<file path="src/rtl/mfa_symbol_streamer.sv">
// mfa_symbol_streamer: FIFO-buffered serializer turning packed words into 2-bit symbols for the MFA core.
// Define SYM_COUNT_EN to add the saturating per-sequence sym_count output.
module mfa_symbol_streamer #(
  parameter int WORD_LEN = 32,
  parameter int NSYM_LEN = 5,
  parameter int FIFO_AW  = 2,
  parameter int CNT_LEN  = 12
) (
  input  logic                CLK,
  input  logic                RST,
  input  logic [WORD_LEN-1:0] in_data,
  input  logic [NSYM_LEN-1:0] in_nsym,
  input  logic                in_last,
  input  logic                in_valid,
  output logic                in_ready,
  input  logic                hold,
  output logic [1:0]          symbol,
  output logic                sym_valid,
  output logic                BC_mode,
  output logic                seq_done
`ifdef SYM_COUNT_EN
  ,
  output logic [CNT_LEN-1:0]  sym_count
`endif
);
  typedef enum logic [1:0] {IDLE, STREAM, DONE} state_t;
  localparam int NSYM = WORD_LEN / 2;
  localparam int DEPTH = 2 ** FIFO_AW;
  localparam int EW = WORD_LEN + 1 + NSYM_LEN;
  localparam logic [FIFO_AW:0] FULL_OCC = (FIFO_AW + 1)'(DEPTH);
  localparam logic [NSYM_LEN-1:0] FULL_REM = NSYM_LEN'(NSYM);

  if ((WORD_LEN % 2) != 0 || (2 ** (NSYM_LEN - 1)) != NSYM || CNT_LEN < 1) begin : g_bad_params
    $error("mfa_symbol_streamer: inconsistent WORD_LEN/NSYM_LEN/CNT_LEN");
  end

  logic [EW-1:0]       r_mem [DEPTH];
  logic [FIFO_AW:0]    r_wptr;
  logic [FIFO_AW:0]    r_rptr;
  logic                r_in_ready;
  state_t              r_state;
  logic [WORD_LEN-1:0] r_word;
  logic [NSYM_LEN-1:0] r_rem;
  logic                r_last;
  logic [1:0]          r_symbol;
  logic                r_sym_valid;
  logic                r_bc;
  logic                r_seq_done;

  logic [EW-1:0]       w_head;
  logic [WORD_LEN-1:0] w_head_data;
  logic                w_head_last;
  logic [NSYM_LEN-1:0] w_head_nsym;
  logic [NSYM_LEN-1:0] w_load_rem;
  logic                w_empty;
  logic                w_push;
  logic                w_emit;
  logic                w_done;
  logic                w_load;
  logic [FIFO_AW:0]    w_occ_nxt;

  // A new word may load when the shifter drains this cycle, but never past the last word of a sequence.
  always_comb begin
    w_head = r_mem[r_rptr[FIFO_AW-1:0]];
    {w_head_data, w_head_last, w_head_nsym} = w_head;
    w_empty = r_wptr == r_rptr;
    w_push = in_valid & r_in_ready;
    w_emit = (r_state == STREAM) & (r_rem != '0);
    w_done = (r_state == STREAM) & (r_rem == '0) & r_last;
    w_load = ~hold & ~w_empty & ((r_state == IDLE) | ((r_state == STREAM) & ~r_last & (r_rem[NSYM_LEN-1:1] == '0)));
    w_load_rem = (w_head_last && w_head_nsym != '0) ? w_head_nsym : FULL_REM;
    w_occ_nxt = r_wptr - r_rptr + {{FIFO_AW{1'b0}}, w_push} - {{FIFO_AW{1'b0}}, w_load};
  end

  always_ff @(posedge CLK) begin
    if (w_push) r_mem[r_wptr[FIFO_AW-1:0]] <= {in_data, in_last, in_nsym};
  end

  always_ff @(posedge CLK or negedge RST) begin
    if (!RST) begin
      r_wptr     <= '0;
      r_rptr     <= '0;
      r_in_ready <= 1'b0;
    end else begin
      r_wptr     <= r_wptr + {{FIFO_AW{1'b0}}, w_push};
      r_rptr     <= r_rptr + {{FIFO_AW{1'b0}}, w_load};
      r_in_ready <= w_occ_nxt != FULL_OCC;
    end
  end

  always_ff @(posedge CLK or negedge RST) begin
    if (!RST) begin
      r_state     <= IDLE;
      r_word      <= '0;
      r_rem       <= '0;
      r_last      <= 1'b0;
      r_symbol    <= 2'b00;
      r_sym_valid <= 1'b0;
      r_bc        <= 1'b0;
      r_seq_done  <= 1'b0;
    end else if (!hold) begin
      r_symbol    <= w_emit ? r_word[1:0] : 2'b00;
      r_sym_valid <= w_emit;
      r_word      <= w_load ? w_head_data : w_emit ? r_word >> 2 : r_word;
      r_rem       <= w_load ? w_load_rem : w_emit ? r_rem - 1'b1 : r_rem;
      r_last      <= w_load ? w_head_last : r_last;
      r_bc        <= w_emit ? 1'b1 : w_done ? 1'b0 : r_bc;
      r_seq_done  <= w_done;
      r_state     <= w_done ? DONE : (r_state == DONE) ? IDLE : (w_load && r_state == IDLE) ? STREAM : r_state;
    end
  end

`ifdef SYM_COUNT_EN
  logic [CNT_LEN-1:0] r_cnt;
  always_ff @(posedge CLK or negedge RST) begin
    if (!RST) r_cnt <= '0;
    else if (w_load && r_state == IDLE) r_cnt <= '0;
    else if (r_sym_valid && !hold && r_cnt != '1) r_cnt <= r_cnt + 1'b1;
  end
  assign sym_count = r_cnt;
`endif

  assign in_ready  = r_in_ready;
  assign symbol    = r_symbol;
  assign sym_valid = r_sym_valid;
  assign BC_mode   = r_bc;
  assign seq_done  = r_seq_done;
endmodule

</file>
<file path="config.mk">
export PLATFORM = asap7
export DESIGN_NAME = mfa_symbol_streamer
export DESIGN_NICKNAME = d
export VERILOG_FILES = /design/src/rtl/mfa_symbol_streamer.sv
export SDC_FILE = /design/constraint.sdc
export NUM_CORES = 1
export LEC_CHECK = 0
export ABC_AREA = 1
export BUFFER_PORTS_ARGS = -buffer_cell BUFx2_ASAP7_75t_R
export CORE_ASPECT_RATIO = 0.8
export CORE_MARGIN = 1
export CORE_UTILIZATION = 30
export CORNER = TC
export CTS_CLUSTER_SIZE = 24
export DETAILED_ROUTE_END_ITERATION = 16
export PLACE_DENSITY_LB_ADDON = 0.1
export SLEW_MARGIN = 10
export SYNTH_ARGS = -nofsm -noshare
export SYNTH_HDL_FRONTEND = slang
export SYNTH_SLANG_ARGS = --single-unit
</file>
<file path="constraint.sdc">
# times in ps, capacitances in fF
create_clock -name CLK -period 890 [get_ports CLK]
set_input_delay 44.5 -clock CLK [delete_from_list [all_inputs] [get_ports CLK]]
set_output_delay 44.5 -clock CLK [all_outputs]
set_load 10 [all_outputs]
</file>
# Word level (Yosys, flattened, before mapping)
# Memories as Yosys holds them, arrays and structs flattened.
# Cells that the tools add are included.
# totals
latch_bits	0
regBits	52
memories	1
mem_bits_rw	152
wordCells	61
mem_bits_ro	0
# mem_list
memory	words	width	read_ports	rd_clocked_by_memory_dff	write_ports	line_no	source
r_mem	4	38	1	0	1	37	logic [EW-1:0] r_mem [DEPTH];
# op_classes
n_lt_le_gt_ge	0
n_bitwise	12
addsub	6
n_mux	13
n_reduce_logical	14
shifts	0
mul	0
n_div	0
eq_ne	4
# op_table
operator	n
32-bit 2-to-1 mux	2
5-bit 2-to-1 mux	3
5-bit nonzero test	2
3-bit by 1-bit adder with 3-bit output	3
1-bit bitwise AND	8
2-bit 2-to-1 mux	4
2-bit AND reduction	4
5-bit logical NOT	1
5-bit by 1-bit subtractor with 5-bit output (second input constant)	1
4-bit logical NOT	1
1-bit 2-to-1 mux	4
2-bit nonzero test	2
3-bit == test	1
3-bit != test (second input constant)	1
1-bit NOT	3
3-bit nonzero test	1
3-bit by 1-bit subtractor with 3-bit output	1
3-bit subtractor	1
2-bit by 1-bit == test with 1-bit output (second input constant)	1
2-bit == test (second input constant)	1
1-bit logical AND	2
2-bit logical NOT	1
1-bit OR	1

# Logic depth before layout (Yosys ltp)
# Gate-level depths: netlist of the first run.
# logic_depth
word_depth	9
ltp_mapped	12
mapped_depth_nobuf	10

# Least setup slack after synthesis of the first run
# OpenSTA, ideal clock, no wires.
# synth_timing
kind	reg2reg
start	reg r_rptr[1]
end	reg r_in_ready (netlist: in_ready)
arrival_time_ps	354.5
path_buffers	2
synth_period_minus_slack_ps	373.4
setup_slack_ps	516.6
setup_time_ps	19.0
path_stages_with_launch	13
path_cell_list	DFFASRHQNx1 > BUFx3 > XOR2x2 > NOR2x1 > AOI21x1 > NAND2x2 > BUFx6f > FAx1 > INVx1 > FAx1 > AND3x1 > NOR2x1 > AO21x1
# synth_via
elab_chain_cells	6
# synth_lines
element	line_no	source
from (decl)	39	logic [FIFO_AW:0] r_rptr;
from (signal assigned)	86	r_rptr <= r_rptr + {{FIFO_AW{1'b0}}, w_load};
branches (longest 4 deep; another with 3-bit subtractor)	-	
3-bit by 1-bit subtractor with 3-bit output (*)	72	w_occ_nxt = r_wptr - r_rptr + {{FIFO_AW{1'b0}}, w_push} - {{FIFO_AW{1'b0}}, w_load};
3-bit != test (*)	87	r_in_ready <= w_occ_nxt != FULL_OCC;
to (signal assigned)	83	r_in_ready <= 1'b0;
to (signal assigned)	87	
to (decl)	40	logic r_in_ready;
# Every way passes the cells marked *.
# A chain may end at the register's enable or synchronous reset.

# Worst setup path after layout of the first run
# layout_timing
start	reg r_rem[1]
end	reg r_in_ready (netlist: in_ready)
# layout_via
elab_chain_cells	6
# layout_lines
element	line_no	source
from (decl)	43	logic [NSYM_LEN-1:0] r_rem;
from (signal assigned)	105	r_rem <= w_load ? w_load_rem : w_emit ? r_rem - 1'b1 : r_rem;
4-bit logical NOT	70	w_load = ~hold & ~w_empty & ((r_state == IDLE) | ((r_state == STREAM) & ~r_last & (r_rem[NSYM_LEN-1:1] == '0)) ...
1-bit bitwise AND	70	
1-bit OR	70	
1-bit bitwise AND	70	
3-bit by 1-bit subtractor with 3-bit output	72	
3-bit != test	87	
# No other way between the ends.

==> parameters.txt, run 1 <==
Parameter                              Value

Outcome
  Result of the run ... complete, but fails checks
  Failing checks ... negative hold slack

Clock tree
  TritonCTS clock tree ... done
  Post-CTS clock slew at the launch and capture registers of the worst setup and hold paths ... between 15 and 20 ps
  Maximum number of buffers from clock root to sink ... 3
  Post-CTS resize count ... 0
  Number of clock sinks seen by CTS ... 204
  Root buffer cell ... BUFx8_ASAP7_75t_R
  Latest clock arrival within the worst-skew pair ... 84 ps
  CTS Buf Count ... 14
  Clock H-tree levels ... 1

Critical path
  Cell with the largest stage delay on the worst path ... NAND2x2_ASAP7_75t_R
  Startpoint class of the critical path ... flop
  Worst path most repeated cell ... FAx1_ASAP7_75t_R
  Worst EP required ... approximately 950 ps
  Arrival time of data at the critical path endpoint ... around 590 ps
  Critical Path, Cell by Cell ... NAND3x2 > OAI22x1 > NAND2x2 > FAx1 > INVx1 > FAx1 > AND3x1 > NOR2x1 > AO21x1
  Worst-path maximum fanout ... 33
  R2R Setup Slk ... roughly 370 ps
  Worst Setup Path Type ... reg -> reg
  Critical Path Sink Type ... flop
  Worst path max stage delay ... around 120 ps

Timing
  Setup repair after global routing missed its margin ... no
  Sum of negative setup slack ... 0 ps
  Clock period minus final worst setup slack ... approximately 520 ps
  Fin Hold WS ... -0.3063 ps
  Clk_skew ... about 7 ps
  Final hold violation count ... 1
  Max transition margin ... a little under a quarter
  Part of the cycle the worst path needs ... approximately three fifths
  Setup-violating endpoint count in the final report ... 0
  Fmax achieved ... 1913 MHz
  Crit path setup slack, layout ... between 300 and 400 ps
  Final Max Slew Viols ... 0
  Slew at the pin with the worst max-slew slack ... around 250 ps

Cells and area
  Number of standard cells in the final layout excluding fillers ... ~1.3k
  Area taken by flip-flops and latches ... between 60 and 70 um2
  Most common cell after layout, fill and taps aside ... AO21x1_ASAP7_75t_R
  Net count of the finished layout ... 1161
  Syn-to-layout area delta ... 9.433%
  Most frequent cells in the layout ... AO21x1_ASAP7_75t_R (162), OA21x2_ASAP7_75t_R (161), NAND2x1_ASAP7_75t_R (159)
  Area taken by multi-input logic gates ... between 60 and 70 um2
  Fraction of final layout cells sized beyond drive strength 1 ... between 20% and 30%
  Count of inserted antenna diode cells ... 0
  Fillers ... about 2.2k

Synthesis
  Number of standard cells after synthesis ... 1024
  Yosys synthesis warning count ... 1
  Dominant synthesized flop cell ... DFFHQNx1_ASAP7_75t_R
  Per-instance average area after synthesis ... between 0.1 and 0.15 um2
  Post-synthesis sequential element count ... between 200 and 250
  Asr flop ratio synth ... around 25%
  Count of different cell masters after synthesis ... 35
  Sequential cell area fraction in the yosys report ... between 40% and 50%
  Post-synth design cell area ... between 100 and 150 um2

Detailed routing
  Remaining number of nets flagged by the antenna check after routing ... 0
  DR pass1 iterations ... 3
  DR WL/cell ... 2.362 um
  Wire length on M3 ... approximately 1300 um
  Via/cell ratio ... ~7.1
  M2 routed wirelength after detailed routing ... roughly 1500 um
  Starting DRC count in detailed routing ... about 150
  Via Count ... 9046
  Final routed DRC violation total ... 0
  Sum of M4 wire segment lengths after detailed routing ... 121 um
  Routed wire length ... approximately 3000 um

Run
  Number of max-capacitance violations reported ... 0

Placed design
  Hpwl dp ... 1783 um
  Placer's final routability congestion estimate ... approximately 0.53
  Worst-case setup slack after placement ... between 300 and 400 ps
  Port Buffers ... 47
  Placed Instances ... ~1.2k

Die
  # IOs ... 48
  Width of the die ... between 20 and 30 um
  Core footprint ... about 460 um2
  Starting density of the core ... about 30%
  Site Rows ... 71
  Height of the chip ... about 21 um
  Overall die area ... between 500 and 600 um2

Hold path
  Worst min-delay path category ... in -> async

Global routing
  Vias in the first global route ... between 8k and 9k
  Wire length of the first global-routing pass ... between 4000 and 5000 um
  Maximum number of pins on one net before global-route repair ... just under 80
  Total routing resource utilization after global routing ... 6.538%
  Global route overflow ... 0

Power
  PD cells ... 6904 nW/um2
  LEAKAGE ... 130.9 nW
  Worst IR Drop VDD ... around 1500 uV
  Final total power ... 0.001060 W
metrics by stage:
step                      instance area [um2]  utilization, %
after detailed placement                145.1           31.36
final                                   153.6           33.19
after floorplan                         142.6               -
after global routing                    153.6           33.19
after global placement                  145.1           31.36
after CTS                               153.4           33.16
repair_timing:
item | 4_1_cts | 5_1_grt
endpoints found under the setup margin | 0 | 0
hold buffers | 39 | 2
hold endpoints to repair | 136 | 2
setup buffers | 0 | 0
synthesized netlist by cell type (all sizes together), types with 3 or more instances:
cell,number,area share [%]
AND2,9,0.56
AND3,5,0.32
AND4,26,1.9
AO21,162,10
AOI21,39,3.2
BUF,73,4.4
DFFASRHQN,52,14
DFFHQN,152,32
INV,66,2.1
NAND2,164,10
NAND3,6,0.87
NOR2,54,3.4
NOR3,6,0.78
OA21,161,12
OAI21,3,0.25
OAI22,11,1.1
OR3,17,1.1
XOR2,11,1.3
final timing paths:
check | from | cells past startpoint | end
max | r_rem[1] | 9 | in_ready
min | RST | 2 | r_word[24]
max reg2reg | r_rem[1] | 9 | in_ready
min reg2reg | r_word[30] | 1 | r_word[30]
max in group asynchronous | RST | 2 | r_word[1]
min in group CLK | in_data[7] | 3 | r_mem[3][13]
cells by family (layout without fill, tap and decap cells):
logic type	after synthesis	after routing	share of synthesized area, %
AO/OA/AOI/OAI	379	379	26.73
AND/OR/NAND/NOR	287	287	19.36
flip-flops	204	204	45.63
buffers and inverters	139	189	6.576
XOR/XNOR	12	12	1.382
adder cells (fa/ha/maj)	2	2	0.2909
other	1	52	0.03117
power breakdown:
part | total, W | leakage [nW] | internal, W | switching, W
Combinational | 0.000338 | 78.8 | 0.000189 | 0.000149
Clock | 0.000224 | 8.30 | 0.000120 | 0.000104
Sequential | 0.000498 | 43.9 | 0.000435 | 0.0000627
metal layers:
layer / track usage (%) / part of all wire (%) / vias up
M2: 17.80 / 50 / 5217
M7: 0 / 0 / -
M3: 11.90 / 44 / 235
M4: 1.311 / 4.0 / 50
M1: - / - / 3544
M6: 0 / 0 / 0
M5: 0.9984 / 1.9 / 0
critical path: cells and delay by family, from the launching register on:
family,cells,cell delay [ps]
compound gates,2,102
fa+ha+maj,2,95
simple gates,4,193
buf+inv,1,23
flops,1,84
cell type report:
type | instances | area share [%]
Tie cell | 52 | 1.481
Tap cell | 142 | 2.696
Inverter | 66 | 1.965
Clock inverter | 7 | 0.3512
Sequential cell | 204 | 41.69
Timing Repair Buffer | 99 | 4.955
Multi-Input combinational cell | 680 | 43.65
Clock buffer | 17 | 3.209
registers in the layout (all words and copies together) (netlist names):
name and cells:
r_mem 152, r_word 32, r_rem 5, r_rptr 3, r_wptr 3, r_state 2, symbol 2, BC_mode 1
in_ready 1, r_last 1, seq_done 1, sym_valid 1
Power figures use the tool's default switching activity.
==> inputs of run 2 (changes only) <==
ABC_AREA = 0   (was 1)
clock period = 480 ps   (was 890 ps; I/O delays follow)
==> parameters.txt, run 2 <==
Parameter                              Value

Synthesis
  Count of different cell masters after synthesis ... 37 (+5.7%)
  Asr flop ratio synth ... 25.49% (unchanged)
  Post-synth design cell area ... 138.0 um2 (-1.6%)
  Dominant synthesized flop cell ... DFFHQNx1_ASAP7_75t_R
  Fraction of post-synthesis cell area in the top cell type by area ... 32.11% (+0.53 points)
  Yosys synthesis warning count ... 1 (unchanged)
  Most common cell in the synthesized netlist ... AO21x1_ASAP7_75t_R
  Post-synth top cells ... AO21x1_ASAP7_75t_R (208), NOR2x1_ASAP7_75t_R (153), DFFHQNx1_ASAP7_75t_R (152), INVx1_ASAP7_75t_R (88), NAND2x1_ASAP7_75t_R (78)
  Largest area contributor in the synthesized netlist ... DFFHQNx1_ASAP7_75t_R
  Post-synthesis sequential element count ... 204 (unchanged)
  Top cells by area in the synthesized netlist ... DFFHQNx1_ASAP7_75t_R (32%), DFFASRHQNx1_ASAP7_75t_R (14%), AO21x1_ASAP7_75t_R (13%)
  Number of standard cells after synthesis ... 1030 (+0.59%)
  Sequential cell area fraction in the yosys report ... 46.39% (+0.76 points)
  Per-instance average area after synthesis ... 0.1340 um2 (-2.2%)

Global routing
  Wire length of the first global-routing pass ... 4482 um (-3.0%)
  Vias in the first global route ... 8619 (+4.2%)
  Maximum number of pins on one net before global-route repair ... 123 (+60%)
  Global route overflow ... 0 (unchanged)
  Total routing resource utilization after global routing ... 6.255% (-0.28 points)

Timing
  Part of the cycle the worst path needs ... 74.69% (+16 points)
  Max transition margin ... 38.16% (+15 points)
  Setup repair after global routing missed its margin ... no
  Final Max Slew Viols ... 0 (unchanged)
  Sum of negative setup slack ... 0 ps (unchanged)
  Fin Hold WS ... 3.163 ps (+3.470 ps)
  Fmax achieved ... 2789 MHz (+46%)
  Slew at the pin with the worst max-slew slack ... 197.9 ps (-48.45 ps)
  Final hold violation count ... 0 (-1)
  Clock period minus final worst setup slack ... 358.5 ps (-164.3 ps)
  Setup-violating endpoint count in the final report ... 0 (unchanged)
  Clk_skew ... 6.446 ps (-0.5854 ps)

Placed design
  Area of placed instances ... 143.8 um2 (-0.91%)
  Port Buffers ... 47 (unchanged)
  Placer's final routability congestion estimate ... 0.5209 (-1.7%)
  Placed Instances ... 1214 (+1.0%)
  Hpwl dp ... 1666 um (-6.6%)

Cells and area
  Count of inserted antenna diode cells ... 0 (unchanged)
  Largest register FFs ... 152 (unchanged)
  Most frequent cells in the layout ... AO21x1_ASAP7_75t_R (208), BUFx2_ASAP7_75t_R (171), NOR2x1_ASAP7_75t_R (153)
  Number of standard cells in the final layout excluding fillers ... 1360 (+7.3%)
  Net count of the finished layout ... 1256 (+8.2%)
  Syn-to-layout area delta ... 14.34%
  Post-route standard cell area excluding fillers ... 157.8 um2 (+2.8%)
  Fraction of final layout cells sized beyond drive strength 1 ... 30.98% (+2.4 points)
  Most common cell after layout, fill and taps aside ... AO21x1_ASAP7_75t_R

Detailed routing
  Via/cell ratio ... 6.646 (-6.9%)
  Via Count ... 9038 (-0.088%)
  DR WL/cell ... 2.055 um (-13%)
  Starting DRC count in detailed routing ... 163 (+12%)
  Final routed DRC violation total ... 0 (unchanged)
  Remaining number of nets flagged by the antenna check after routing ... 0 (unchanged)
  DR pass1 iterations ... 4 (+1)
  Routed wire length ... 2795 um (-6.6%)

Critical path
  Critical Path Sink Type ... flop
  Worst-path maximum fanout ... 41 (+24%)
  Arrival time of data at the critical path endpoint ... 430 ps (-157 ps)
  Startpoint class of the critical path ... flop
  Worst EP required ... 551 ps (-402 ps)
  Worst Setup Path Type ... reg -> reg

Clock tree
  CTS Buf Count ... 14 (unchanged)
  Number of clock sinks seen by CTS ... 204 (unchanged)
  Clock H-tree levels ... 1 (unchanged)
  Root buffer cell ... BUFx8_ASAP7_75t_R
  Hold_buf cts ... 115 (+190%)
  TritonCTS clock tree ... done
  Latest clock arrival within the worst-skew pair ... 82 ps (-2 ps)
  Post-CTS clock slew at the launch and capture registers of the worst setup and hold paths ... 16 ps (about the same)
  Post-CTS resize count ... 0 (unchanged)
  Maximum number of buffers from clock root to sink ... 3 (unchanged)
  Post-CTS Repair Setup Buffers ... 0 (unchanged)

Die
  Width of the die ... 25.98 um (-0.76%)
  Height of the chip ... 21.19 um (-0.75%)
  # IOs ... 48 (unchanged)
  Site Rows ... 70 (-1.4%)
  Overall die area ... 550.5 um2 (-1.5%)
  Core footprint ... 452.1 um2 (-2.3%)
  Starting density of the core ... 30.53% (+0.20 points)

Run
  Number of max-capacitance violations reported ... 0 (unchanged)

Power
  Worst IR Drop VDD ... 4488 uV (+210%)
  PD cells ... 18400 nW/um2 (+170%)
  LEAKAGE ... 118.4 nW (-9.6%)

Outcome
  Result of the run ... finished clean

Hold path
  Worst min-delay path category ... in -> reg
[run 2: cell types whose count changed after synthesis, sizes merged, moves of 15 or more]
| cell | delta |
|---|---|
| AND4 | -21 |
| AO21 | +59 |
| AOI21 | -36 |
| INV | +27 |
| NAND2 | -85 |
| NOR2 | +100 |
| OA21 | -155 |
| OA211 | +73 |
| OAI21 | +28 |
| OR2 | +38 |
| OR3 | -15 |
[run 2: worst paths after layout]
| kind | from | to | slack [ps] | cells after the start |
|---|---|---|---|---|
| max | r_rptr[1] | r_word[16] | 121 | 6 |
| min | in_data[10] | r_mem[3][16] | 3 | 4 |
| max reg2reg | r_rptr[1] | r_word[16] | 121 | 6 |
| min reg2reg | symbol[0] | symbol[0] | 56 | 1 |
| max in group asynchronous | RST | r_word[9] | 420 | 4 |
| min in group asynchronous | RST | r_word[14] | 9 | 4 |
[run 2: kinds of logic after synthesis]
logic type	Yosys count	synth area share [%]
AO/OA/AOI/OAI	344	25.06
AND/OR/NAND/NOR	304	19.80
flip-flops	204	46.39
buffers and inverters	165	7.245
XOR/XNOR	10	1.172
adder cells (fa/ha/maj)	2	0.2957
other	1	0.03169
[run 2: critical path: stages, from the launching register on]
cell and delay (ps):
DFFASRHQNx1_ASAP7_75t_R 65, BUFx3_ASAP7_75t_R 67, INVx1_ASAP7_75t_R 40, BUFx3_ASAP7_75t_R 50, OA211x2_ASAP7_75t_R 62, AO21x1_ASAP7_75t_R 25
AO21x1_ASAP7_75t_R 21
[run 2: power by group]
part / internal, W / switching [W] / leakage (nW)
clock network: 0.000211 / 0.000184 / 7.70
logic: 0.000721 / 0.000632 / 66.2
registers: 0.000960 / 0.000196 / 44.4
[run 2: per-stage QoR]
step	worst slack [ps]	util (%)	total power [W]
2_1_floorplan	108.8	-	0.002376
3_3_place_gp	119.6	31.81	0.002494
3_5_place_dp	117.7	31.81	0.002495
4_1_cts	119.7	34.80	0.002929
5_1_grt	97.62	34.91	0.003035
6_report	121.5	34.91	0.002905
[run 2: final cells by class]
type	count	area, um2
Tie cell	52	2.274
Tap cell	140	4.082
Multi-Input combinational cell	660	63.96
Inverter	93	4.155
Fill cell	2241	294.3
Clock buffer	20	4.841
Sequential cell	204	64.04
Clock inverter	4	0.3062
Timing Repair Buffer	187	14.19
[run 2: layer usage]
metal / vias up / global-route usage, % / routed length, um
M2: 5086 / 16.82 / 1412
M7: - / 0 / 0
M1: 3703 / - / -
M6: 0 / 0 / 0
M4: 47 / 1.238 / 95
M5: 0 / 1.137 / 68
M3: 202 / 11.42 / 1218
==> inputs of run 3 (changes only) <==
clock period = 320 ps   (was 480 ps; I/O delays follow)
==> parameters.txt, run 3 (synthesis gave the netlist of run 2 again) <==
Parameter                              Value

Power
  Switching Power ... 0.001552 W (+53%)
  Clk pwr share ... 14.5% (+0.9 points)
  Worst IR Drop VDD ... 5286 uV (+18%)
  LEAKAGE ... 126.7 nW (+7.0%)
  Internal portion of total power ... 0.002999 W (+58%)
  PD cells ... 27750 nW/um2 (+51%)
  Share of power burned in registers ... 37.8% (-2.0 points)
  Net switching fraction of the power ... 34.10% (-0.72 points)
  Combinational fraction of design power ... 47.7% (+1.1 points)

Cells and area
  Largest register FFs ... 152 (unchanged)
  Fillers ... 2260 (+0.85%)
  Count of inserted antenna diode cells ... 0 (unchanged)
  Fraction of final layout cells sized beyond drive strength 1 ... 34.06% (+3.1 points)
  Number of standard cells in the final layout excluding fillers ... 1417 (+4.2%)
  Post-route standard cell area excluding fillers ... 164.0 um2 (+3.9%)
  Most common cell after layout, fill and taps aside ... AO21x1_ASAP7_75t_R
  Net count of the finished layout ... 1313 (+4.5%)
  Syn-to-layout area delta ... 18.83%
  Most frequent cells in the layout ... AO21x1_ASAP7_75t_R (208), BUFx2_ASAP7_75t_R (206), NOR2x1_ASAP7_75t_R (153)

Die
  Width of the die ... 25.98 um (unchanged)
  Core footprint ... 452.1 um2 (unchanged)
  Overall die area ... 550.5 um2 (unchanged)
  Starting density of the core ... 30.53% (unchanged)
  # IOs ... 48 (unchanged)
  Site Rows ... 70 (unchanged)
  Height of the chip ... 21.19 um (unchanged)

Detailed routing
  Via/cell ratio ... 6.447 (-3.0%)
  Remaining number of nets flagged by the antenna check after routing ... 0 (unchanged)
  DR pass1 iterations ... 4 (unchanged)
  Routed wire length ... 2780 um (-0.54%)
  Via Count ... 9136 (+1.1%)
  DR WL/cell ... 1.962 um (-4.5%)
  Starting DRC count in detailed routing ... 178 (+9.2%)
  Final routed DRC violation total ... 0 (unchanged)

Clock tree
  Root buffer cell ... BUFx8_ASAP7_75t_R
  Latest clock arrival within the worst-skew pair ... 83 ps (+2 ps)
  TritonCTS clock tree ... done
  Post-CTS clock slew at the launch and capture registers of the worst setup and hold paths ... 16 ps (about the same)
  Clock H-tree levels ... 1 (unchanged)
  CTS Buf Count ... 14 (unchanged)
  Number of clock sinks seen by CTS ... 204 (unchanged)
  Maximum number of buffers from clock root to sink ... 3 (unchanged)

Critical path
  Worst-path maximum fanout ... 2 (-95%)
  Worst Setup Path Type ... reg -> reg
  Launch point of the worst path ... r_wptr[2]
  R2R Setup Slk ... -2 ps (-123 ps)
  FF-to-FF Start ... r_wptr[2]
  Startpoint class of the critical path ... flop
  Critical Path Sink Type ... flop
  Worst EP required ... 396 ps (-156 ps)
  Arrival time of data at the critical path endpoint ... 397 ps (-33 ps)

Global routing
  Vias in the first global route ... 8626 (+0.081%)
  Maximum number of pins on one net before global-route repair ... 84 (-32%)
  Wire length of the first global-routing pass ... 4365 um (-2.6%)
  Total routing resource utilization after global routing ... 6.099% (-0.16 points)
  Global route overflow ... 0 (unchanged)

Timing
  Crit path setup slack, layout ... -1.631 ps (-123.1 ps)
  Part of the cycle the worst path needs ... 100.5% (+26 points)
  Fmax achieved ... 3109 MHz (+11%)
  Setup-violating endpoint count in the final report ... 1 (+1)
  Slew at the pin with the worst max-slew slack ... 177.8 ps (-20.13 ps)
  Sum of negative setup slack ... -1.631 ps (-1.631 ps)
  Setup repair after global routing missed its margin ... yes
  Clock period minus final worst setup slack ... 321.6 ps (-36.87 ps)
  Clk_skew ... 7.284 ps (+0.8382 ps)
  Final Max Slew Viols ... 0 (unchanged)
  Max transition margin ... 44.45% (+6.3 points)
  Final hold violation count ... 0 (unchanged)

Placed design
  Placed Instances ... 1233 (+1.6%)
  Placer's final routability congestion estimate ... 0.5181 (-0.54%)
  Hpwl dp ... 1641 um (-1.5%)
  Port Buffers ... 47 (unchanged)
  Area of placed instances ... 146.3 um2 (+1.8%)

Outcome
  Result of the run ... complete, but fails checks
  Failing checks ... negative setup slack

Hold path
  Worst min-delay path category ... in -> reg
  Launch point of the worst hold path ... in_valid

Run
  Number of max-capacitance violations reported ... 0 (unchanged)
==> run 3: cell count changes in the layout (fill, tap and decap cells not counted), moves of 4 or more <==
cell,delta
BUFx2_ASAP7_75t_R,+35
BUFx3_ASAP7_75t_R,+9
BUFx6f_ASAP7_75t_R,+5
BUFx10_ASAP7_75t_R,+4
==> run 3: cell type report <==
| type | count | area (um2) | share of cell area [%] |
|---|---|---|---|
| clock inverters | 3 | 0.2770 | 0.1689 |
| flip-flops and latches | 204 | 64.04 | 39.04 |
| repair buffers | 244 | 19.61 | 11.95 |
| tie cells | 52 | 2.274 | 1.387 |
| multi-input cells | 660 | 63.96 | 38.99 |
| clock buffers | 21 | 5.642 | 3.440 |
| well taps | 140 | 4.082 | 2.489 |
| inverters | 93 | 4.155 | 2.533 |
==> run 3: timing repair <==
item / in CTS / in global routing
setup endpoints to repair: 1 / 15
pin swaps: 0 / 1
hold buffers: 159 / 0
resized for setup: 0 / 4
hold endpoints to repair: 211 / 0
setup buffers: 1 / 0
==> run 3: per-layer routing <==
metal / wire, um / vias up / global-route usage [%]
M4: 103 / 54 / 1.238
M5: 70 / 0 / 1.195
M3: 1239 / 210 / 11.64
M2: 1366 / 5055 / 15.69
M7: 0 / - / 0
M1: - / 3817 / -
M6: 0 / 0 / 0
==> run 3: worst paths after layout <==
path	cells after the start	endpoint
max	10	in_ready
min	4	r_wptr[1]
max reg2reg	10	in_ready
min reg2reg	1	symbol[0]
max in group asynchronous	4	r_word[11]
min in group asynchronous	4	seq_done
==> run 3: critical path, cell delays in order, from the launching register on <==
cell	delay, ps
DFFASRHQNx1_ASAP7_75t_R	62
XNOR2x2_ASAP7_75t_R	40
AND3x2_ASAP7_75t_R	24
NOR3x2_ASAP7_75t_R	15
INVx3_ASAP7_75t_R	10
FAx1_ASAP7_75t_R	20
INVx1_ASAP7_75t_R	17
FAx1_ASAP7_75t_R	25
XNOR2x2_ASAP7_75t_R	43
OR4x1_ASAP7_75t_R	38
AND2x2_ASAP7_75t_R	20
==> run 3: power groups by stage <==
stage                     Clock [W]  Sequential, W  Combinational (W)
final                      0.000660        0.00172            0.00217
after global routing       0.000697        0.00174            0.00230
after CTS                  0.000674        0.00172            0.00219
after detailed placement          0        0.00174            0.00207
after global placement            0        0.00175            0.00206
after floorplan                   0        0.00174            0.00183
==> run 3: metrics by stage <==
step	setup slack [ps]	total power [W]	hold slack [ps]	util, %
global placement	1.372	0.003812	43.24	32.37
finish	-1.631	0.004551	6.373	36.28
global route	-16.82	0.004739	3.205	36.28
detailed placement	-0.4066	0.003814	43.43	32.37
CTS	-2.476	0.004587	2.771	36.26
floorplan	-49.43	0.003565	-5.163	-
